This design was run with a modified .lib file in place of the original IHP SG13G2 PDK's. Gate delays, capacitances and power were changed (see the excerpt below), so these are not the results of the original IHP SG13G2. The PDK's .lef, .gds and wire RC files are unchanged.

## src/rtl/wb_pkg.sv

```systemverilog
// Shared types for the writeback queue.
// Entry layout and default queue depth.
package wb_pkg;
  localparam int WB_DEPTH_DEFAULT = 4;

  typedef struct packed {
    logic [4:0]  addr;
    logic [31:0] data;
  } wb_entry_t;
endpackage

```

## src/rtl/wb_fwd_match.sv

```systemverilog
// Youngest-match search over queued writebacks.
// Age is measured from the read pointer.
module wb_fwd_match
  import wb_pkg::*;
#(
  parameter int DEPTH = WB_DEPTH_DEFAULT,
  localparam int PW = $clog2(DEPTH),
  localparam int CW = $clog2(DEPTH) + 1
) (
  input  wb_entry_t [DEPTH-1:0] entries,
  input  logic [PW-1:0]         rd_ptr,
  input  logic [CW-1:0]         count,
  input  logic [4:0]            rs_addr,
  output logic                  hit,
  output logic [31:0]           fwd
);

  logic [PW-1:0] idx;

  // Walk oldest to youngest so the last match wins.
  always_comb begin
    hit = 1'b0;
    fwd = '0;
    idx = '0;
    for (int k = 0; k < DEPTH; k++) begin
      idx = rd_ptr + PW'(k);
      if (CW'(k) < count &&
          rs_addr != 5'd0 &&
          entries[idx].addr == rs_addr) begin
        hit = 1'b1;
        fwd = entries[idx].data;
      end
    end
  end

endmodule

```

## src/rtl/wb_queue.sv

```systemverilog
// Writeback queue feeding the register file write port.
// Pending writes are forwarded to decode source lookups.
module wb_queue
  import wb_pkg::*;
#(
  parameter int DEPTH = WB_DEPTH_DEFAULT,
  localparam int PW = $clog2(DEPTH),
  localparam int CW = $clog2(DEPTH) + 1
) (
  input  logic          i_clk,
  input  logic          i_rst_n,
  input  logic          i_wb_valid,
  output logic          o_wb_ready,
  input  logic [4:0]    i_wb_addr,
  input  logic [31:0]   i_wb_data,
  input  logic          i_drain_en,
  output logic          o_rd_wren,
  output logic [4:0]    o_rd_addr,
  output logic [31:0]   o_rd_data,
  input  logic [4:0]    i_rs1_addr,
  input  logic [4:0]    i_rs2_addr,
  output logic          o_rs1_hit,
  output logic          o_rs2_hit,
  output logic [31:0]   o_rs1_fwd,
  output logic [31:0]   o_rs2_fwd,
  output logic [CW-1:0] o_count
);

  wb_entry_t [DEPTH-1:0] mem;
  logic [PW-1:0] rd_ptr;
  logic [PW-1:0] wr_ptr;
  logic [CW-1:0] count;
  logic          push;
  logic          pop;
  logic          empty;

  assign empty      = (count == '0);
  assign o_wb_ready = (count < CW'(DEPTH));
  assign o_rd_wren  = !empty && i_drain_en;
  assign pop        = o_rd_wren;
  // x0 writes complete the handshake but are dropped.
  assign push       = i_wb_valid && o_wb_ready &&
                      (i_wb_addr != 5'd0);
  assign o_count    = count;

  assign o_rd_addr = empty ? 5'd0  : mem[rd_ptr].addr;
  assign o_rd_data = empty ? 32'd0 : mem[rd_ptr].data;

  always_ff @(posedge i_clk or negedge i_rst_n) begin
    if (!i_rst_n) begin
      rd_ptr <= '0;
      wr_ptr <= '0;
      count  <= '0;
    end else begin
      if (push)
        wr_ptr <= wr_ptr + 1'b1;
      if (pop)
        rd_ptr <= rd_ptr + 1'b1;
      if (push && !pop)
        count <= count + 1'b1;
      else if (pop && !push)
        count <= count - 1'b1;
    end
  end

  always_ff @(posedge i_clk) begin
    if (push)
      mem[wr_ptr] <= '{addr: i_wb_addr, data: i_wb_data};
  end

  wb_fwd_match #(.DEPTH(DEPTH)) u_rs1 (
    .entries (mem),
    .rd_ptr  (rd_ptr),
    .count   (count),
    .rs_addr (i_rs1_addr),
    .hit     (o_rs1_hit),
    .fwd     (o_rs1_fwd)
  );

  wb_fwd_match #(.DEPTH(DEPTH)) u_rs2 (
    .entries (mem),
    .rd_ptr  (rd_ptr),
    .count   (count),
    .rs_addr (i_rs2_addr),
    .hit     (o_rs2_hit),
    .fwd     (o_rs2_fwd)
  );

endmodule
```

## config.mk

```make
export PLATFORM = ihp-sg13g2
export DESIGN_NAME = wb_queue
export DESIGN_NICKNAME = d
export VERILOG_FILES = /design/src/rtl/wb_pkg.sv /design/src/rtl/wb_fwd_match.sv /design/src/rtl/wb_queue.sv
export SDC_FILE = /design/constraint.sdc
export NUM_CORES = 1
export LEC_CHECK = 0
export BUFFER_PORTS_ARGS = -buffer_cell sg13g2_buf_4
export CORE_MARGIN = 24
export CORE_UTILIZATION = 60
export DETAILED_ROUTE_END_ITERATION = 10
export GPL_TIMING_DRIVEN = 0
export LIB_FILES = /design/modified/sg13g2_stdcell_typ_1p20V_25C.lib
export PLACE_DENSITY = 0.89
export SLEW_MARGIN = 20
export SYNTH_ARGS = -nofsm -noshare
export SYNTH_HDL_FRONTEND = slang
export SYNTH_HIERARCHICAL = 1
export SYNTH_SLANG_ARGS = --single-unit
```

## constraint.sdc

```tcl
create_clock -name i_clk -period 2.05 [get_ports i_clk]
set_input_delay 0.41 -clock i_clk [delete_from_list [all_inputs] [get_ports i_clk]]
set_output_delay 0.41 -clock i_clk [all_outputs]
set_load 0.005 [all_outputs]
```

## ihp-sg13g2_excerpts/config.mk

```make
# From ihp-sg13g2/config.mk (excerpt)
# The design's config.mk overrides what is set with ?=.
export DONT_USE_CELLS += \
sg13g2_lgcp_1 \
sg13g2_sighold \
sg13g2_slgcp_1 \
sg13g2_dfrbp_2
export CORE_MARGIN ?= 17.5
export PLACE_DENSITY ?= 0.65
export MIN_ROUTING_LAYER    ?= Metal2
export MAX_ROUTING_LAYER    ?= Metal5
```

## ihp-sg13g2_excerpts/tech.lef

```lef
# From ihp-sg13g2/lef/sg13g2_tech.lef (excerpt)
LAYER Metal2
  TYPE ROUTING ;
  DIRECTION VERTICAL ;
  PITCH 0.48 ;
  WIDTH 0.20 ;
END Metal2
LAYER Metal3
  TYPE ROUTING ;
  DIRECTION HORIZONTAL ;
  PITCH 0.42 ;
  WIDTH 0.20 ;
END Metal3
LAYER Metal4
  TYPE ROUTING ;
  DIRECTION VERTICAL ;
  PITCH 0.48 ;
  WIDTH 0.20 ;
END Metal4
LAYER Metal5
  TYPE ROUTING ;
  DIRECTION HORIZONTAL ;
  PITCH 0.42 ;
  WIDTH 0.20 ;
END Metal5
# From ihp-sg13g2/lef/sg13g2_stdcell.lef (excerpt)
SITE CoreSite
  CLASS CORE ;
  SIZE 0.48 BY 3.78 ;
END CoreSite
```

## ihp-sg13g2_excerpts/setRC.tcl

```tcl
# From ihp-sg13g2/setRC.tcl (excerpt)
# kohm/um and pF/um, for estimates until the routed wires are extracted.
set_layer_rc -layer Metal2 -resistance 2.53519E-03 -capacitance 1.69121E-04
set_layer_rc -layer Metal3 -resistance 1.54329E-03 -capacitance 1.82832E-04
set_layer_rc -layer Metal4 -resistance 6.31424E-04 -capacitance 1.66454E-04
set_layer_rc -layer Metal5 -resistance 6.84051E-04 -capacitance 8.57431E-05
set_wire_rc -signal -resistance 2.07259E-03 -capacitance 1.73072E-04
set_wire_rc -clock -resistance 2.48603E-03 -capacitance 1.44812E-04
```

## ihp-sg13g2_excerpts/modified/cells.lib

```liberty
/* Modified .lib (not the original IHP SG13G2 values) */
/* An excerpt, not the whole library; the values are the modified ones that the flow read. Cells:
   for some kinds of gate, the type with the most total area after synthesis of run 1. Some cells of
   the worst setup path after synthesis of run 1 are included. Delay tables are given for some arcs
   of that path, cut to the rows and columns near its slews and loads. Of an arc's conditions, only
   those that set its delay on the path are kept. Further tables are examples, with their first few
   index points only. Everything else is left out. */
/* /design/modified/sg13g2_stdcell_typ_1p20V_25C.lib (modified) */
library (sg13g2_stdcell_typ_1p20V_25C) {
  delay_model : table_lookup;
  capacitive_load_unit (1,pf);
  leakage_power_unit : "1pW";
  time_unit : "1ns";
  voltage_unit : "1V";
  nom_voltage : 1.2;
  power_lut_template (POWER_7x7ds1) {
    variable_1 : input_transition_time;
    variable_2 : total_output_net_capacitance;
  }
  lu_table_template (TIMING_DELAY_7x7ds1) {
    variable_1 : input_net_transition;
    variable_2 : total_output_net_capacitance;
  }
  power_lut_template (passive_POWER_7x1ds1) {
    variable_1 : input_transition_time;
  }
  cell (sg13g2_a21oi_1) {
    area : 9.072;
    cell_leakage_power : 73.2653;
    pin (Y) {
      direction : "output";
      function : "!((A1*A2)+B1)";
      max_capacitance : 0.3;
      timing () {
        related_pin : "B1";
        timing_sense : negative_unate;
        timing_type : combinational;
        when : "(A1 * !A2)";
        cell_fall (TIMING_DELAY_7x7ds1) {
          index_1 ("0.0186, 0.0966");
          index_2 ("0.001, 0.0234, 0.039");
          values ( \
            "0.021148, 0.0706354, 0.103626", \
            "0.0418461, 0.114497, 0.150368" \
          );
        }
      }
    }
    pin (A1) {
      direction : "input";
      capacitance : 0.00253169;
    }
    pin (A2) {
      direction : "input";
      capacitance : 0.00256157;
    }
    pin (B1) {
      direction : "input";
      capacitance : 0.00241776;
    }
  }
  cell (sg13g2_a221oi_1) {
    area : 14.5152;
    pin (Y) {
      direction : "output";
      function : "!((A1*A2)+(B1*B2)+C1)";
      max_capacitance : 0.3;
      timing () {
        related_pin : "A2";
        timing_sense : negative_unate;
        timing_type : combinational;
        when : "(A1 * B1 * !B2 * !C1)";
        cell_rise (TIMING_DELAY_7x7ds1) {
          index_1 ("0.0186, 0.0966");
          index_2 ("0.001, 0.0234, 0.039");
          values ( \
            "0.11269, 0.302365, 0.432734", \
            "0.141444, 0.332313, 0.462878" \
          );
        }
      }
    }
    pin (A1) {
      direction : "input";
      capacitance : 0.0024919;
    }
    pin (A2) {
      direction : "input";
      capacitance : 0.00252207;
    }
    pin (B1) {
      direction : "input";
      capacitance : 0.00245661;
    }
    pin (B2) {
      direction : "input";
      capacitance : 0.0025373;
    }
    pin (C1) {
      direction : "input";
      capacitance : 0.00239896;
    }
  }
  cell (sg13g2_and2_1) {
    area : 9.072;
    cell_leakage_power : 75.6855;
    pin (X) {
      direction : "output";
      function : "(A*B)";
      max_capacitance : 0.3;
      timing () {
        related_pin : "A";
        timing_sense : positive_unate;
        timing_type : combinational;
        cell_rise (TIMING_DELAY_7x7ds1) {
          index_1 ("0.0186, 0.0966, 0.174");
          index_2 ("0.001, 0.0234, 0.039");
          values ( \
            "0.0576788, 0.117521, 0.155543", \
            "0.0856839, 0.146373, 0.184329", \
            "0.104062, 0.16547, 0.203622" \
          );
        }
      }
    }
    pin (A) {
      direction : "input";
      capacitance : 0.00251713;
    }
    pin (B) {
      direction : "input";
      capacitance : 0.00251076;
    }
  }
  cell (sg13g2_buf_1) {
    area : 7.2576;
    cell_leakage_power : 78.3251;
    pin (X) {
      direction : "output";
      function : "A";
      max_capacitance : 0.3;
    }
    pin (A) {
      direction : "input";
      capacitance : 0.00158437;
    }
  }
  cell (sg13g2_buf_8) {
    area : 23.5872;
    pin (X) {
      direction : "output";
      function : "A";
      max_capacitance : 2.4;
      timing () {
        related_pin : "A";
        timing_sense : positive_unate;
        timing_type : combinational;
        cell_fall (TIMING_DELAY_7x7ds1) {
          index_1 ("0.0186, 0.0966");
          index_2 ("0.001, 0.1872");
          values ( \
            "0.0434982, 0.088723", \
            "0.0691366, 0.115196" \
          );
        }
      }
    }
    pin (A) {
      direction : "input";
      capacitance : 0.00599605;
    }
  }
  cell (sg13g2_dfrbpq_1) {
    area : 48.9888;
    cell_leakage_power : 234.837;
    pin (Q) {
      direction : "output";
      function : "IQ";
      max_capacitance : 0.3;
      timing () {
        related_pin : "CLK";
        timing_sense : non_unate;
        timing_type : rising_edge;
        cell_rise (TIMING_DELAY_7x7ds1) {
          index_1 ("0.0186, 0.0966, 0.174");
          index_2 ("0.001, 0.0234, 0.039");
          values ( \
            "0.175069, 0.248143, 0.296657", \
            "0.217149, 0.290866, 0.33951", \
            "0.245898, 0.31948, 0.368112" \
          );
        }
      }
    }
    pin (CLK) {
      direction : "input";
      capacitance : 0.00249271;
      internal_power () {
        rise_power (passive_POWER_7x1ds1) {
          index_1 ("0.0186, 0.0966");
          values ( \
            "0.00950025, 0.00916803" \
          );
        }
      }
    }
    pin (D) {
      direction : "input";
      capacitance : 0.00127766;
    }
    pin (RESET_B) {
      direction : "input";
      capacitance : 0.00457799;
    }
    ff (IQ,IQN) {
      clear : "RESET_B'";
      clocked_on : "CLK";
      next_state : "D";
    }
  }
  cell (sg13g2_inv_1) {
    area : 5.4432;
    cell_leakage_power : 34.0217;
    pin (Y) {
      direction : "output";
      function : "!(A)";
      max_capacitance : 0.3;
      timing () {
        related_pin : "A";
        timing_sense : negative_unate;
        timing_type : combinational;
        cell_rise (TIMING_DELAY_7x7ds1) {
          index_1 ("0.0186, 0.0966, 0.174");
          index_2 ("0.001, 0.0234");
          values ( \
            "0.0267341, 0.110366", \
            "0.0517834, 0.165593", \
            "0.0642971, 0.209339" \
          );
        }
      }
    }
    pin (A) {
      direction : "input";
      capacitance : 0.00255203;
    }
  }
  cell (sg13g2_mux2_1) {
    area : 18.144;
    cell_leakage_power : 150.267;
    pin (X) {
      direction : "output";
      function : "(!S*A0)+(S*A1)";
      max_capacitance : 0.3;
      timing () {
        related_pin : "A0";
        timing_sense : positive_unate;
        timing_type : combinational;
        cell_rise (TIMING_DELAY_7x7ds1) {
          index_1 ("0.0186, 0.0966");
          index_2 ("0.001, 0.0234");
          values ( \
            "0.0552114, 0.104564", \
            "0.0800298, 0.129615" \
          );
        }
      }
      internal_power () {
        related_pin : "S";
        rise_power (POWER_7x7ds1) {
          index_1 ("0.0186, 0.0966");
          index_2 ("0.001, 0.0234");
          values ( \
            "0.0108014, 0.0112543", \
            "0.0106927, 0.0111226" \
          );
        }
      }
    }
    pin (A0) {
      direction : "input";
      capacitance : 0.00258591;
    }
    pin (A1) {
      direction : "input";
      capacitance : 0.00268269;
    }
    pin (S) {
      direction : "input";
      capacitance : 0.00469679;
    }
  }
  cell (sg13g2_nand2_1) {
    area : 7.2576;
    cell_leakage_power : 81.2456;
    pin (Y) {
      direction : "output";
      function : "!(A*B)";
      max_capacitance : 0.3;
    }
    pin (A) {
      direction : "input";
      capacitance : 0.00277049;
    }
    pin (B) {
      direction : "input";
      capacitance : 0.002859;
    }
  }
  cell (sg13g2_nand4_1) {
    area : 10.8864;
    pin (Y) {
      direction : "output";
      function : "!(A*B*C*D)";
      max_capacitance : 0.3;
      timing () {
        related_pin : "A";
        timing_sense : negative_unate;
        timing_type : combinational;
        cell_fall (TIMING_DELAY_7x7ds1) {
          index_1 ("0.0966, 0.174");
          index_2 ("0.001, 0.0234");
          values ( \
            "0.0916122, 0.296451", \
            "0.111873, 0.33302" \
          );
        }
      }
    }
    pin (A) {
      direction : "input";
      capacitance : 0.00275619;
    }
    pin (B) {
      direction : "input";
      capacitance : 0.00288993;
    }
    pin (C) {
      direction : "input";
      capacitance : 0.00290791;
    }
    pin (D) {
      direction : "input";
      capacitance : 0.00287937;
    }
  }
  cell (sg13g2_nor2b_1) {
    area : 9.072;
    cell_leakage_power : 69.0367;
    pin (Y) {
      direction : "output";
      function : "!(A+!B_N)";
      max_capacitance : 0.3;
      internal_power () {
        related_pin : "B_N";
        rise_power (POWER_7x7ds1) {
          index_1 ("0.0186, 0.0966, 0.174");
          index_2 ("0.001, 0.0234, 0.039");
          values ( \
            "0.0054573, 0.0056665, 0.00565156", \
            "0.00533269, 0.00560046, 0.00571764", \
            "0.00529097, 0.00553692, 0.00554546" \
          );
        }
      }
    }
    pin (A) {
      direction : "input";
      capacitance : 0.00222184;
    }
    pin (B_N) {
      direction : "input";
      capacitance : 0.00172211;
    }
  }
  cell (sg13g2_nor3_2) {
    area : 16.3296;
    pin (Y) {
      direction : "output";
      function : "!(A+B+C)";
      max_capacitance : 0.6;
      timing () {
        related_pin : "B";
        timing_sense : negative_unate;
        timing_type : combinational;
        cell_rise (TIMING_DELAY_7x7ds1) {
          index_1 ("0.0186, 0.0966");
          index_2 ("0.001, 0.0468");
          values ( \
            "0.052405, 0.21821", \
            "0.0722873, 0.241775" \
          );
        }
      }
    }
    pin (A) {
      direction : "input";
      capacitance : 0.00437736;
    }
    pin (B) {
      direction : "input";
      capacitance : 0.00437137;
    }
    pin (C) {
      direction : "input";
      capacitance : 0.00423461;
    }
  }
  cell (sg13g2_o21ai_1) {
    area : 9.072;
    cell_leakage_power : 78.5168;
    pin (Y) {
      direction : "output";
      function : "!((A1+A2)*B1)";
      max_capacitance : 0.3;
      timing () {
        related_pin : "A1";
        timing_sense : negative_unate;
        timing_type : combinational;
        cell_rise (TIMING_DELAY_7x7ds1) {
          index_1 ("0.0186, 0.0966");
          index_2 ("0.001, 0.0234");
          values ( \
            "0.0454522, 0.152066", \
            "0.0648368, 0.174102" \
          );
        }
      }
    }
    pin (A1) {
      direction : "input";
      capacitance : 0.00269724;
    }
    pin (A2) {
      direction : "input";
      capacitance : 0.00267248;
    }
    pin (B1) {
      direction : "input";
      capacitance : 0.0025677;
    }
  }
  cell (sg13g2_or3_1) {
    area : 12.7008;
    cell_leakage_power : 68.2769;
    pin (X) {
      direction : "output";
      function : "(A+B+C)";
      max_capacitance : 0.3;
      timing () {
        related_pin : "B";
        timing_sense : positive_unate;
        timing_type : combinational;
        cell_fall (TIMING_DELAY_7x7ds1) {
          index_1 ("0.0186, 0.0966");
          index_2 ("0.001, 0.0234");
          values ( \
            "0.122983, 0.19497", \
            "0.150021, 0.222266" \
          );
        }
      }
    }
    pin (A) {
      direction : "input";
      capacitance : 0.00223104;
    }
    pin (B) {
      direction : "input";
      capacitance : 0.00217376;
    }
    pin (C) {
      direction : "input";
      capacitance : 0.00206665;
    }
  }
  cell (sg13g2_tiehi) {
    area : 7.2576;
    cell_leakage_power : 34.259;
    pin (L_HI) {
      direction : "output";
      function : "1";
    }
  }
  cell (sg13g2_xnor2_1) {
    area : 14.5152;
    cell_leakage_power : 188.924;
    pin (Y) {
      direction : "output";
      function : "!(A^B)";
      max_capacitance : 0.3;
      timing () {
        related_pin : "A";
        timing_sense : non_unate;
        timing_type : combinational;
        cell_rise (TIMING_DELAY_7x7ds1) {
          index_1 ("0.0186, 0.0966");
          index_2 ("0.001, 0.0234, 0.039");
          values ( \
            "0.0369893, 0.126762, 0.187916", \
            "0.0557177, 0.148636, 0.210038" \
          );
        }
      }
    }
    pin (A) {
      direction : "input";
      capacitance : 0.00483474;
    }
    pin (B) {
      direction : "input";
      capacitance : 0.00437595;
    }
  }
}
```

Results with the modified .lib:
Word-level counts from Yosys, hierarchy flattened

Cells that the tools add are included.

Bitwise operators: 0
$mul: 0
Muxes and demuxes: 31
$add $sub $neg: 6
Equality and inequality tests: 8
Shift operators: 0
Div/mod/pow operators: 0
Reduce and logical (&&, ||, !) cells: 30
$lt $le $gt $ge: 11

Operators by type and width:

| operator            | number |
|---|---|
| $bmux 37 s2         | 4 |
| $mux 32             | 9 |
| $mux 37             | 5 |
| $bwmux 148          | 1 |
| $demux 37 s2        | 1 |
| $eq 5x5->1          | 8 |
| $logic_and 1x1->1   | 22 |
| $lt 2x3->1 const B  | 5 |
| $reduce_bool 5->1   | 3 |
| $mux 1              | 8 |
| $lt 1x3->1 const A  | 2 |
| $lt 2x3->1 const A  | 2 |
| $mux 3              | 2 |
| $mux 5              | 1 |
| $add 2x1->2 const B | 2 |
| $add 2x2->2 const B | 2 |
| $add 3x1->3 const B | 1 |
| $logic_not 1->1     | 3 |
| $logic_not 3->1     | 1 |
| $lt 3x3->1 const B  | 1 |
| $sub 3x1->3 const B | 1 |
| $ge 2x1->1 const B  | 1 |
| $reduce_bool 2->1   | 1 |

RAM bits: 0
Output and inout bits: 108
Memories kept: 0
Logic and storage cells: 97
Memory bits (read-only): 0
Latch bits: 0
Register bits after elaboration: 155
Bits of input ports: 51

Logic depth before layout (Yosys ltp)

Gate-level depths: netlist of run 1.

Word-level depth: 8
Depth in mapped cells: 12
Depth with buffers taken out: 7

Modules after synthesis

The synthesis of run 1 kept the hierarchy.

By module, submodules not included:

| module       | area each (um^2) | instances | cells an instance |
|---|---|---|---|
| wb_fwd_match | 8081.3           | 2         | 673 |
| wb_queue     | 13377.5          | 1         | 462 |

Worst setup path after synthesis of run 1

OpenSTA, ideal clock, no wires.

Path type: input to output
Start point: input port i_rs1_addr[1]
End point: output port o_rs1_fwd[22]
Path slack: 0.342 ns
Stages: 10
Buffers on the path: 3
Required time: 1.640 ns
Data arrival time: 1.298 ns
Path through: buf_1 nor4_1 or3_1 a221oi_1 nand4_1 buf_4 buf_8 nor3_2 a21oi_1 a221oi_1

Cells in the longest elaborated chain, start to end: 7
Elaborated cells on any way between the ends: 17
Classes of those cells: 4 x eq/ne; 4 x mux; 9 x reduce/logical

RTL lines:

| item                  | RTL line           | RTL |
|---|---|---|
| start, declared       | wb_queue.sv:20     | `input logic [4:0] i_rs1_addr,` |
| $reduce_bool 5->1     | wb_fwd_match.sv:28 | `rs_addr != 5'd0 &&` |
| $logic_and 1x1->1     | wb_fwd_match.sv:27 | `if (CW'(k) < count &&` |
| $logic_and 1x1->1     | wb_fwd_match.sv:28 |  |
| $mux 32 (3 in series) | wb_fwd_match.sv:27 |  |
| $mux 32 *             | wb_fwd_match.sv:27 |  |
| end, declared         | wb_queue.sv:24     | `output logic [31:0] o_rs1_fwd,` |

Every way passes the cells marked *; elsewhere a longest branch is shown, timed or not.

Worst setup path in the final report of run 1

Start point: register rd_ptr[0]
End point: output port o_rs2_fwd[13]

Cells in the longest elaborated chain, start to end: 8
Elaborated cells on any way between the ends: 23
Classes of those cells: 3 x add/sub; 4 x eq/ne; 12 x mux; 4 x reduce/logical

RTL lines:

| item                                                               | RTL line                                                   | RTL |
|---|---|---|
| start, declared                                                    | wb_queue.sv:30                                             | `logic [PW-1:0] rd_ptr;` |
| start signal, assigned                                             | wb_queue.sv:58                                             | `rd_ptr <= rd_ptr + 1'b1;` |
| $add 2x1->2 / $bmux 37 s2 (equally long branches)                  | wb_fwd_match.sv:26, wb_fwd_match.sv:29, wb_fwd_match.sv:31 |  |
| $bmux 37 s2 / $mux 37 (equally long branches)                      | wb_fwd_match.sv:29, wb_fwd_match.sv:31                     |  |
| $mux 37 (implied by the code) / $eq 5x5->1 (equally long branches) | wb_fwd_match.sv:29                                         | `entries[idx].addr == rs_addr) begin` |
| $eq 5x5->1 / $logic_and 1x1->1 (equally long branches)             | wb_fwd_match.sv:29, wb_fwd_match.sv:28                     |  |
| $logic_and 1x1->1 / $mux 32 (equally long branches)                | wb_fwd_match.sv:28, wb_fwd_match.sv:27                     |  |
| $mux 32 (2 in series)                                              | wb_fwd_match.sv:27                                         |  |
| $mux 32 *                                                          | wb_fwd_match.sv:27                                         |  |
| end, declared                                                      | wb_queue.sv:25                                             | `output logic [31:0] o_rs2_fwd,` |

Every way passes the cells marked *; elsewhere a longest branch is shown, timed or not. The select of a mux whose other input is x is not followed.

The excerpt's cells in the synthesized netlist of run 1

Instances and area:

| cell             | number | area of all instances (um^2) |
|---|---|---|
| dfrbpq_1         | 155    | 7593.3 |
| mux2_1           | 253    | 4590.4 |
| nor2b_1          | 293    | 2658.1 |
| a21oi_1          | 262    | 2376.9 |
| a221oi_1         | 67     | 972.5 |
| buf_1            | 111    | 805.6 |
| nor3_2           | 42     | 685.8 |
| xnor2_1          | 43     | 624.2 |
| o21ai_1          | 68     | 616.9 |
| buf_8            | 26     | 613.3 |
| nand2_1          | 69     | 500.8 |
| nand4_1          | 14     | 152.4 |
| inv_1            | 15     | 81.6 |
| or3_1            | 5      | 63.5 |
| and2_1           | 2      | 18.1 |
| tiehi            | 1      | 7.3 |
| other types (20) | 382    | 7179.5 |
| total            | 1808   | 29540.1 |

Slew, load and delay along the worst setup path after synthesis of run 1

OpenSTA, ideal clock, no wires.

Path type: input to output
Arrival at the input port: 0.4100 ns

Arcs:

| cell     | timing arc | transitions  | input transition (ns) | load (pF) | cell delay (ns) | arrival at the output (ns) |
|---|---|---|---|---|---|---|
| buf_1    | A -> X     | rise -> rise | 0.0000                | 0.0267    | 0.0803          | 0.4903 |
| nor4_1   | D -> Y     | rise -> fall | 0.0806                | 0.0072    | 0.0523          | 0.5426 |
| or3_1    | B -> X     | fall -> fall | 0.0375                | 0.0025    | 0.1342          | 0.6768 |
| a221oi_1 | B1 -> Y    | fall -> rise | 0.0314                | 0.0028    | 0.1101          | 0.7869 |
| nand4_1  | A -> Y     | rise -> fall | 0.1004                | 0.0043    | 0.1228          | 0.9097 |
| buf_4    | A -> X     | fall -> fall | 0.1054                | 0.0286    | 0.0843          | 0.9940 |
| buf_8    | A -> X     | fall -> fall | 0.0269                | 0.0437    | 0.0566          | 1.0506 |
| nor3_2   | B -> Y     | fall -> rise | 0.0221                | 0.0025    | 0.0586          | 1.1092 |
| a21oi_1  | B1 -> Y    | rise -> fall | 0.0484                | 0.0025    | 0.0329          | 1.1422 |
| a221oi_1 | A2 -> Y    | fall -> rise | 0.0435                | 0.0050    | 0.1558          | 1.2980 |

Data arrival time: 1.2980 ns
Required time: 1.6400 ns
Path slack: 0.3420 ns

Results with the modified .lib:
==> metrics.log, run 1 <==
INFO  metric run_status = finished with violations
INFO  metric violations = design-rule violations, max-fanout violations, negative setup slack
INFO  metric cts.sink_count = 155
INFO  metric cp_cell_sequence = buf_8, buf_16, buf_4, buf_2, buf_2, mux2_1, xnor2_1, nand4_1, buf_2, buf_8, buf_16, buf_1, buf_16, buf_16, nor3_2, a21oi_2, a221oi_1, buf_4
INFO  metric layout.nets = 2491
INFO  metric timing.critical_path.to_type = output port
INFO  metric top_level_ports = 159
INFO  metric max-clock-path-buffers = 3
INFO  metric hold_viol = 0
INFO  metric area.growth.synth_to_final = 35.5%
INFO  metric route.antenna.remaining_nets = 0
INFO  metric detailroute.via_count = 22792
INFO  metric worst_setup_hold_path_clk_slew = 20 ps
INFO  metric synth_top_area_share = 25.7%
INFO  metric worst_skew_pair.late_latency = 250 ps
INFO  metric critPathLaunch = rd_ptr[0]
INFO  metric worst_path_most_repeated_cell = buf_16
INFO  metric route.detailed.wl_per_inst = 56.3 um
INFO  metric synth.yosys.seq_area_share = 25.7%
INFO  metric dieArea = 0.0728 mm2
INFO  metric final_layout_size_suffix_gt1_share = 25.1%
INFO  metric floorplan.die.width = 270 um
INFO  metric ys_top_cells_by_area = dfrbpq_1, mux2_1, mux4_1
INFO  metric synth_common_cells = nor2b_1, a21oi_1, mux2_1
INFO  metric die_h = 270 um
INFO  metric drt-vias-per-instance = 9.33
INFO  metric antenna-diode-count = 0
INFO  metric first_global_vias = 19440
INFO  metric regToRegStartpoint = o_count[2]
INFO  metric row_count = 58
INFO  metric crit_slowest_cell = a221oi_1
INFO  metric syn_inst = 1808
INFO  metric total_overflow_reported_by_the_global_router = 0
INFO  metric r2r_setup_slack = 360 ps
INFO  metric htree_levels = 5
INFO  metric synth-seq-cells = 155
INFO  metric wirelength = 138 mm
INFO  metric placedInstanceArea = 0.0339 mm2
INFO  metric io_buffers = 142
INFO  metric fin_setup_tns = -30750 ps
INFO  metric grt_antenna_before_repair = 0
INFO  metric yosysUniqueCellTypes = 36
INFO  metric fin_area = 0.0400 mm2
INFO  metric global_route_wire_length_before_repair = 168 mm
INFO  metric yosys_most_used_dff = dfrbpq_1
INFO  metric power_density = 814 mW/mm2
INFO  metric floorplan.tapcells = 0
INFO  metric fp.coreArea = 0.0486 mm2
INFO  metric worst_setup_path_category = flip-flop to output port
INFO  metric cts_buffers = 49
INFO  metric hold_start = wr_ptr[0]
INFO  metric route.detailed.drc = 2
INFO  metric vdd_drop_max = 12.8 mV
INFO  metric holdBufCountCts = 0
INFO  metric post-dp-hpwl = 72.4 mm
INFO  metric yosys_warnings = 5
INFO  metric detailedPlace.worstSlack = -737 ps
INFO  metric tritonroute_pass_1_iters = 11
INFO  metric rsz0062_at_grt = yes
INFO  metric max_fanout_violation_count = 1
INFO  metric setup-violations-final = 67
INFO  metric maxCapViolCount = 0
INFO  metric crit_buf_inv = 12
INFO  metric min_path_type = flip-flop to flip-flop
INFO  metric clock_skew = 25.2 ps
INFO  metric netlist_area = 0.0295 mm2
INFO  metric detail_route.iter0.violations = 4779
INFO  metric grt_start_max_net_pins = 17
INFO  metric globalRouteTotalUtil = 20.8%
INFO  metric slew_worst_pin = 395 ps
INFO  metric period_share = 132%
INFO  metric synth_area_leader_cell = dfrbpq_1
INFO  metric timing_max_transition_violations_final = 0
INFO  metric cpPeakStageDelay = 290 ps
INFO  metric cts_tree = built
INFO  metric cp.arrival = 2300 ps
INFO  metric timing.fmax = 0.370 GHz
INFO  metric synthesis.area_per_instance = 16.3 um2
INFO  metric total_leakage_power = 644 nW
INFO  metric start_util = 60.8%
INFO  metric cpLargestDelayFamily = buffers and inverters
INFO  metric post-route-worst-setup-slack = -656 ps
INFO  metric slew-limit-headroom = 84.2%
INFO  metric critical_path_required = 1640 ps
INFO  metric critPathLaunchType = flip-flop
INFO  metric yosysMostFrequentCell = nor2b_1
INFO  metric clock-root-buffer = buf_8
INFO  metric worst-path-max-fanout = 8
INFO  metric finalWeightedCongestion = 0.555
INFO  metric period_needed = 2710 ps
## cell type report
class	count	area, um2
Multi-Input combinational cell	1441	19900
Fill cell	1343	8580
Sequential cell	155	7600
Timing Repair Buffer	438	6730
Buffer	187	3000
Clock buffer	54	1580
Tie cell	148	1070
Inverter	20	125
## where the power goes
| part | total (mW) | internal, mW | switching, mW |
|---|---|---|---|
| Combinational | 22.0 | 11.7 | 10.4 |
| Sequential | 7.34 | 5.36 | 1.99 |
| Clock | 3.21 | 2.08 | 1.12 |
## kinds of logic after synthesis
kind of cell	after synthesis	synth area share [%]
other	1	0.0246
muxes	377	31.0
xor gates and xnor gates	48	2.36
buffers and inverters	211	8.27
AOI/OAI and AO/OA	406	13.8
DFF	155	25.7
and+or+nand+nor	610	18.9
## flip-flops by register name (all words and copies together) (netlist names)
| name | count |
|---|---|
| o_count | 3 |
| mem | 148 |
| rd_ptr | 2 |
| wr_ptr | 2 |
## cell usage in the layout, fill, tap and decap left out, types with 39 or more instances in the layout
cell	synthesis	layout
a221oi_1	67	67
mux2_1	253	253
buf_8	26	103
tiehi	1	148
buf_16	11	85
buf_4	3	175
nor2b_1	293	292
xnor2_1	43	43
nor3_2	42	57
buf_1	111	213
dfrbpq_1	155	151
a21oi_1	262	224
mux4_1	115	115
a21oi_2	1	39
o21ai_1	68	68
nand2_1	69	68
buf_2	40	103
nor2_1	134	109
## layer usage
metal   vias up  wire, um  part of all wire [%]  global-route usage [%]
Metal5        -      6760                   4.9                   0.728
Metal4     1069     37300                    27                    11.0
Metal1     7945         -                     -                       -
Metal2     9960     45600                    33                    45.9
Metal3     3818     48000                    35                    28.5
## metrics by stage
stage | util (%) | std cells | power (mW) | hold WS [ps]
after floorplan | - | 1955 | 18.1 | 273
after global placement | 67.2 | 2097 | 22.8 | 284
after detailed placement | 69.7 | 2267 | 24.1 | 288
after CTS | 80.2 | 2413 | 28.6 | 297
after global routing | 82.4 | 2443 | 32.8 | 313
final | 82.4 | 2443 | 32.6 | 294
## path summary, 6_finish.rpt
check	end	cells after the start
min in group asynchronous	wr_ptr[0]	1
worst min-delay path	wr_ptr[0]	1
worst min register to register	wr_ptr[0]	1
worst max register to register	mem[66]	9
worst max-delay path	o_rs2_fwd[13]	18
max in group asynchronous	o_count[1]	1
## worst register-to-register path: cells and delay by family (launching register included)
kind	cells	stage delay [ps]
buf+inv	6	790
flops	1	300
mux	1	180
simple gates	2	280
## repair_timing
item / 4_1_cts / 5_1_grt
resized for setup: 380 / 141
setup endpoints to repair: 72 / 73
setup buffers: 100 / 35
pin swaps: 104 / 80
No activity file was read; power rests on OpenSTA's default activity.
==> run 2: changes to the inputs <==
REMOVE_ABC_BUFFERS = 1   (was not set)
Results with the modified .lib:
==> metrics.log, run 2 (synthesis gave the netlist of run 1 again) <==
INFO  metric most_frequent_cells_in_the_layout = nor2b_1, mux2_1, a21oi_1
INFO  metric critPathLaunchType = flip-flop
INFO  metric grt.busiest_layer = Metal2
INFO  metric placedCellCount = 2202
INFO  metric route.detailed.wl_per_inst = 42.7 um
INFO  metric min_path_type = flip-flop to flip-flop
INFO  metric fin_setup_tns = -24110 ps
INFO  metric rsz0062_at_grt = yes
INFO  metric row_count = 58
INFO  metric r2r_setup_slack = 430 ps
INFO  metric total_power = 29.5 mW
INFO  metric worst_setup_hold_path_clk_slew = 20 ps
INFO  metric die_h = 270 um
INFO  metric switching_share_of_total_power = 36.5%
INFO  metric critPathLaunch = mem[32]
INFO  metric worst_skew_pair.late_latency = 220 ps
INFO  metric detailroute.via_count = 19040
INFO  metric max_fanout_violation_count = 1
INFO  metric detail_route.iter0.violations = 2387
INFO  metric worst-path-max-fanout = 8
INFO  metric power.clock.fraction = 10.6%
INFO  metric post-route-worst-setup-slack = -538 ps
INFO  metric layout_commonest_cell = nor2b_1
INFO  metric clock-root-buffer = buf_8
INFO  metric cts_tree = built
INFO  metric first_global_vias = 16754
INFO  metric tritonroute_pass_1_iters = 5
INFO  metric setup-violations-final = 65
INFO  metric global_route_wire_length_before_repair = 136 mm
INFO  metric n_fill_cell = 1628
INFO  metric grt_util_metal2 = 41.1%
INFO  metric top_level_ports = 159
INFO  metric drt-vias-per-instance = 8.11
INFO  metric dieArea = 0.0728 mm2
INFO  metric grt_antenna_before_repair = 0
INFO  metric area.growth.synth_to_final = 29.0%
INFO  metric worstReg2RegEnd = mem[32]
INFO  metric floorplan.tapcells = 0
INFO  metric hold_path_end = wr_ptr[0]
INFO  metric period_share = 126%
INFO  metric grt_start_max_net_pins = 17
INFO  metric htree_levels = 5
INFO  metric timing.critical_path.to_type = output port
INFO  metric crit_buf_inv = 8
INFO  metric regToRegStartpoint = o_count[2]
INFO  metric slew_worst_pin = 345 ps
INFO  metric antenna-diode-count = 0
INFO  metric power_density = 775 mW/mm2
INFO  metric timing_max_transition_violations_final = 0
INFO  metric groute.layer.metal3.usage = 21.6%
INFO  metric clock_skew = 6.36 ps
INFO  metric timing.fmax = 0.386 GHz
INFO  metric global_route.usage.metal4 = 5.15%
INFO  metric worst_path_most_repeated_cell = buf_16
INFO  metric layout.nets = 2397
INFO  metric holdBufCountCts = 0
INFO  metric worst_setup_path_category = flip-flop to output port
INFO  metric total_leakage_power = 658 nW
INFO  metric run_status = finished with violations
INFO  metric floorplan.die.width = 270 um
INFO  metric whs = 310 ps
INFO  metric period_needed = 2590 ps
INFO  metric power.sequential.fraction = 23.4%
INFO  metric logic_gate_share_of_total_power = 66.1%
INFO  metric crit_slowest_cell = dfrbpq_1
INFO  metric route.antenna.remaining_nets = 0
INFO  metric cp.arrival = 2180 ps
INFO  metric total_internal_power = 18.7 mW
INFO  metric rr_worst_depth = 9
INFO  metric fp.coreArea = 0.0486 mm2
INFO  metric p_switching = 10.8 mW
INFO  metric io_buffers = 158
INFO  metric vdd_drop_max = 10.3 mV
INFO  metric largest_register_ffs = 148
INFO  metric start_util = 60.8%
INFO  metric hold_start = wr_ptr[0]
INFO  metric violations = max-fanout violations, negative setup slack
INFO  metric final_layout_size_suffix_gt1_share = 22.4%
INFO  metric largest_register = mem
INFO  metric route.detailed.drc = 0
INFO  metric hold-path-cell-count = 1
INFO  metric cp_cell_sequence = buf_1, mux4_1, buf_1, nand2_1, a221oi_1, nand4_1, buf_2, buf_8, buf_16, buf_16, buf_16, nor3_2, a21oi_2, a221oi_1, buf_4
INFO  metric total_overflow_reported_by_the_global_router = 0
INFO  metric cpPeakStageDelay = 250 ps
INFO  metric globalRouteTotalUtil = 16.3%
INFO  metric cts.sink_count = 155
INFO  metric finalWeightedCongestion = 0.517
INFO  metric detailedPlace.worstSlack = -1260 ps
INFO  metric fin_cells = 2349
INFO  metric maxCapViolCount = 0
INFO  metric cpLargestDelayFamily = buffers and inverters
INFO  metric max-clock-path-buffers = 3
INFO  metric slew-limit-headroom = 86.3%
INFO  metric hold_viol = 0
INFO  metric post-dp-hpwl = 59.5 mm
INFO  metric critical_path_required = 1640 ps
INFO  metric wirelength = 100 mm
INFO  metric cts_buffers = 49
-- run 2: changes by cell type in the layout (fill, tap and decap cells not counted), sizes merged --
cell	before	now
buf	679	585
-- run 2: power by group through the flow --
stage,clock network [mW],logic [mW],registers (mW)
floorplan,0,10.4,6.59
global placement,0,12.5,7.01
detailed placement,0,16.2,6.69
CTS,3.02,17.8,6.70
global route,3.22,20.3,7.04
finish,3.12,19.5,6.90
-- run 2: area by class of cell --
type	count	area [um2]	share of cell area, %
sequential	155	7600	19.9
clock buffer	54	1580	4.14
timing repair buffer	531	7800	20.5
multi-input combinational	1441	19900	52.3
inverter	20	132	0.347
tie	148	1070	2.82
-- run 2: worst max path at each step --
stage	end	slack [ps]	cells past startpoint
2_1_floorplan	o_rs1_fwd[0]	-6860	7
4_1_cts	o_rs2_fwd[12]	-260	16
6_report	o_rs1_fwd[13]	-540	15
3_3_place_gp	o_rs2_fwd[12]	-11160	8
5_1_grt	o_rs1_fwd[9]	-560	15
3_5_place_dp	o_rs2_fwd[19]	-1260	19
-- run 2: metal layers --
metal	part of all wire [%]	routed length (um)
Metal2	42	42500
Metal3	37	37000
Metal4	20	19800
Metal5	0.92	919
-- run 2: what timing repair did --
action	4_1_cts	5_1_grt
setup endpoints to repair	66	66
pin swaps	101	76
endpoints found under the hold margin	0	0
gates resized for setup	387	108
setup buffers	71	30
-- run 2: metrics by stage --
| step | cell area (um2) | util [%] |
|---|---|---|
| CTS | 37100 | 76.3 |
| finish | 38100 | 78.4 |
| detailed placement | 32600 | 67.1 |
| global route | 38100 | 78.4 |
| floorplan | 28300 | - |
| global placement | 30600 | 62.9 |
==> run 3: changes to the inputs <==
ABC_AREA = 1   (was not set)
Results with the modified .lib:
==> metrics.log, run 3 <==
INFO  metric run_status = finished with violations
INFO  metric violations = max-fanout violations, negative setup slack
INFO  metric grt_start_max_net_pins = 17
INFO  metric multiInputGateArea = 0.0225 mm2
INFO  metric cpLargestDelayFamily = simple AND/OR/NAND/NOR gates
INFO  metric timing_max_transition_violations_final = 0
INFO  metric rsz0062_at_grt = yes
INFO  metric ys_top_cells_by_area = dfrbpq_1, nor2_1, o21ai_1
INFO  metric worst_setup_hold_path_clk_slew = 20 ps
INFO  metric area.growth.synth_to_final = 28.9%
INFO  metric floorplan.die.width = 285 um
INFO  metric detail_route.iter0.violations = 3921
INFO  metric critPathLaunch = rd_ptr[0]
INFO  metric drt-vias-per-instance = 7.40
INFO  metric cp_cell_sequence = buf_16, buf_8, buf_8, inv_8, buf_2, o21ai_1, nor2_1, nor2_2, xnor2_1, nand2_1, nor2b_2, nand2_2, buf_8, buf_16, buf_16, o21ai_1, nor2_1, nor2b_1, nor2b_2, buf_8
INFO  metric yosysUniqueCellTypes = 29
INFO  metric regToRegStartpoint = o_count[2]
INFO  metric worstReg2RegEnd = mem[109]
INFO  metric synth_area_leader_cell = dfrbpq_1
INFO  metric post-route-worst-setup-slack = -188 ps
INFO  metric slew-limit-headroom = 89.6%
INFO  metric largest_register = mem
INFO  metric worst_skew_pair.late_latency = 230 ps
INFO  metric netlist_area = 0.0336 mm2
INFO  metric antenna-diode-count = 0
INFO  metric cpPeakStageDelay = 240 ps
INFO  metric setup-violations-final = 66
INFO  metric detailroute.via_count = 27377
INFO  metric cts.sink_count = 155
INFO  metric cts_buffers = 49
INFO  metric slew_worst_pin = 261 ps
INFO  metric n_fill_cell = 2067
INFO  metric max-clock-path-buffers = 3
INFO  metric final-seq-area = 0.00760 mm2
INFO  metric yosys_warnings = 5
INFO  metric min_path_type = input pin to flip-flop
INFO  metric metal3_wirelength = 45.7 mm
INFO  metric layout_commonest_cell = nor2_1
INFO  metric globalRouteTotalUtil = 17.7%
INFO  metric synth-seq-cells = 155
INFO  metric worst_setup_path_category = flip-flop to output port
INFO  metric timing.fmax = 0.447 GHz
INFO  metric total_overflow_reported_by_the_global_router = 0
INFO  metric max_fanout_violation_count = 1
INFO  metric clock-root-buffer = buf_8
INFO  metric yosysMostFrequentCell = nor2_1
INFO  metric floorplan.tapcells = 0
INFO  metric whs = 322 ps
INFO  metric final_layout_size_suffix_gt1_share = 21.4%
INFO  metric crit_buf_inv = 9
INFO  metric clock_skew = 9.96 ps
INFO  metric timing.critical_path.to_type = output port
INFO  metric critical_path.endpoint = o_rs1_fwd[0]
INFO  metric rr_worst_depth = 9
INFO  metric metal4_layer_wire_length_in_the_routed_design = 33.6 mm
INFO  metric synth_common_cells = nor2_1, o21ai_1, a21oi_1
INFO  metric row_count = 61
INFO  metric wirelength = 129 mm
INFO  metric synth_top_area_share = 22.6%
INFO  metric r2r_setup_slack = 130 ps
INFO  metric route.antenna.remaining_nets = 0
INFO  metric worst-path-max-fanout = 8
INFO  metric tritonroute_pass_1_iters = 6
INFO  metric yosys_most_used_dff = dfrbpq_1
INFO  metric timing.critical_path.depth = 20
INFO  metric crit_slowest_cell = dfrbpq_2
INFO  metric syn_inst = 3123
INFO  metric layout.nets = 3749
INFO  metric hold_viol = 0
INFO  metric io_buffers = 158
INFO  metric grt_antenna_before_repair = 0
INFO  metric route.detailed.wl_per_inst = 34.9 um
INFO  metric period_needed = 2240 ps
INFO  metric top_level_ports = 159
INFO  metric global_route_wire_length_before_repair = 166 mm
INFO  metric synthesis.area_per_instance = 10.7 um2
INFO  metric worst_path_most_repeated_cell = buf_8
INFO  metric htree_levels = 5
INFO  metric route.detailed.drc = 0
INFO  metric largest_register_ffs = 148
INFO  metric first_global_vias = 22472
INFO  metric finalWeightedCongestion = 0.520
INFO  metric metal2Wirelength = 47.4 mm
INFO  metric finish.utilization = 79.4%
INFO  metric start_util = 61.6%
INFO  metric fp.coreArea = 0.0545 mm2
INFO  metric dr.max_layer_used = Metal5
INFO  metric die_h = 285 um
INFO  metric cts_tree = built
INFO  metric post-dp-hpwl = 77.5 mm
INFO  metric cp.arrival = 1830 ps
INFO  metric holdBufCountCts = 0
INFO  metric dieArea = 0.0810 mm2
INFO  metric synth.yosys.seq_area_share = 22.6%
INFO  metric critPathLaunchType = flip-flop
INFO  metric period_share = 109%
INFO  metric detailedPlace.worstSlack = -771 ps
INFO  metric most_frequent_cells_in_the_layout = nor2_1, o21ai_1, a21oi_1
INFO  metric maxCapViolCount = 0
INFO  metric critical_path_required = 1640 ps
-- run 3: cell count changes after synthesis, sizes merged, moves of 12 or more --
cell	before	now
nand4	14	0
nor2b	293	138
mux4	115	0
nor3	73	161
nand2	69	395
o21ai	68	455
buf	191	266
nor2	135	771
a221oi	67	0
mux2	262	43
xnor2	43	31
inv	20	246
a21oi	263	443
-- run 3: cells by family (layout without fill, tap and decap cells) --
group | Yosys count | count (layout) | synth area share [%]
and+or+nand+nor | 1479 | 1479 | 35.3
xor gates and xnor gates | 35 | 35 | 1.51
buffers and inverters | 512 | 943 | 13.6
AOI/OAI and AO/OA | 898 | 898 | 24.6
DFF | 155 | 155 | 22.6
muxes | 43 | 43 | 2.32
other | 1 | 148 | 0.0216
-- run 3: layout make-up --
cell class,count,area share [%]
tie,148,2.48
sequential,155,17.6
multi-input combinational,2455,52.0
inverter,246,3.20
timing repair buffer,643,21.1
clock buffer,54,3.65
-- run 3: worst min path at each step --
| stage | from | end | slack (ps) | cells past startpoint |
|---|---|---|---|---|
| 2_1_floorplan | wr_ptr[0] | wr_ptr[0] | 290 | 1 |
| 3_3_place_gp | wr_ptr[0] | wr_ptr[0] | 310 | 1 |
| 3_5_place_dp | wr_ptr[0] | wr_ptr[0] | 320 | 1 |
| 4_1_cts | i_wb_data[13] | mem[124] | 300 | 3 |
| 5_1_grt | i_wb_data[29] | mem[140] | 300 | 3 |
| 6_report | i_wb_data[13] | mem[124] | 320 | 3 |
-- run 3: metal layers --
| metal | GRT usage [%] | up-vias |
|---|---|---|
| Metal4 | 8.38 | 472 |
| Metal2 | 41.2 | 11792 |
| Metal1 | - | 11242 |
| Metal3 | 23.8 | 3871 |
| Metal5 | 0.229 | - |
-- run 3: tightest hold or removal path, cell delays in order --
cell and delay, ps:
buf_4 40, nand2_1 30, o21ai_1 20
-- run 3: metrics by stage --
| stage | setup TNS (ps) | cell area (um2) | instances |
|---|---|---|---|
| after floorplan | -769010 | 31500 | 3004 |
| after global placement | -1235680 | 33700 | 3162 |
| after detailed placement | -40500 | 36600 | 3554 |
| after CTS | -596 | 40800 | 3656 |
| after global routing | -9830 | 43300 | 3701 |
| final | -6790 | 43300 | 3701 |
-- run 3: timing repair --
item	4_1_cts	5_1_grt
resized for setup	395	330
setup buffers	55	55
endpoints found under the setup margin	66	68
cloned	0	0
pin swaps	40	105
Power of run 3 is not shown: default switching activity piles up to over one toggle a cycle in this logic, so the estimate is an artifact.
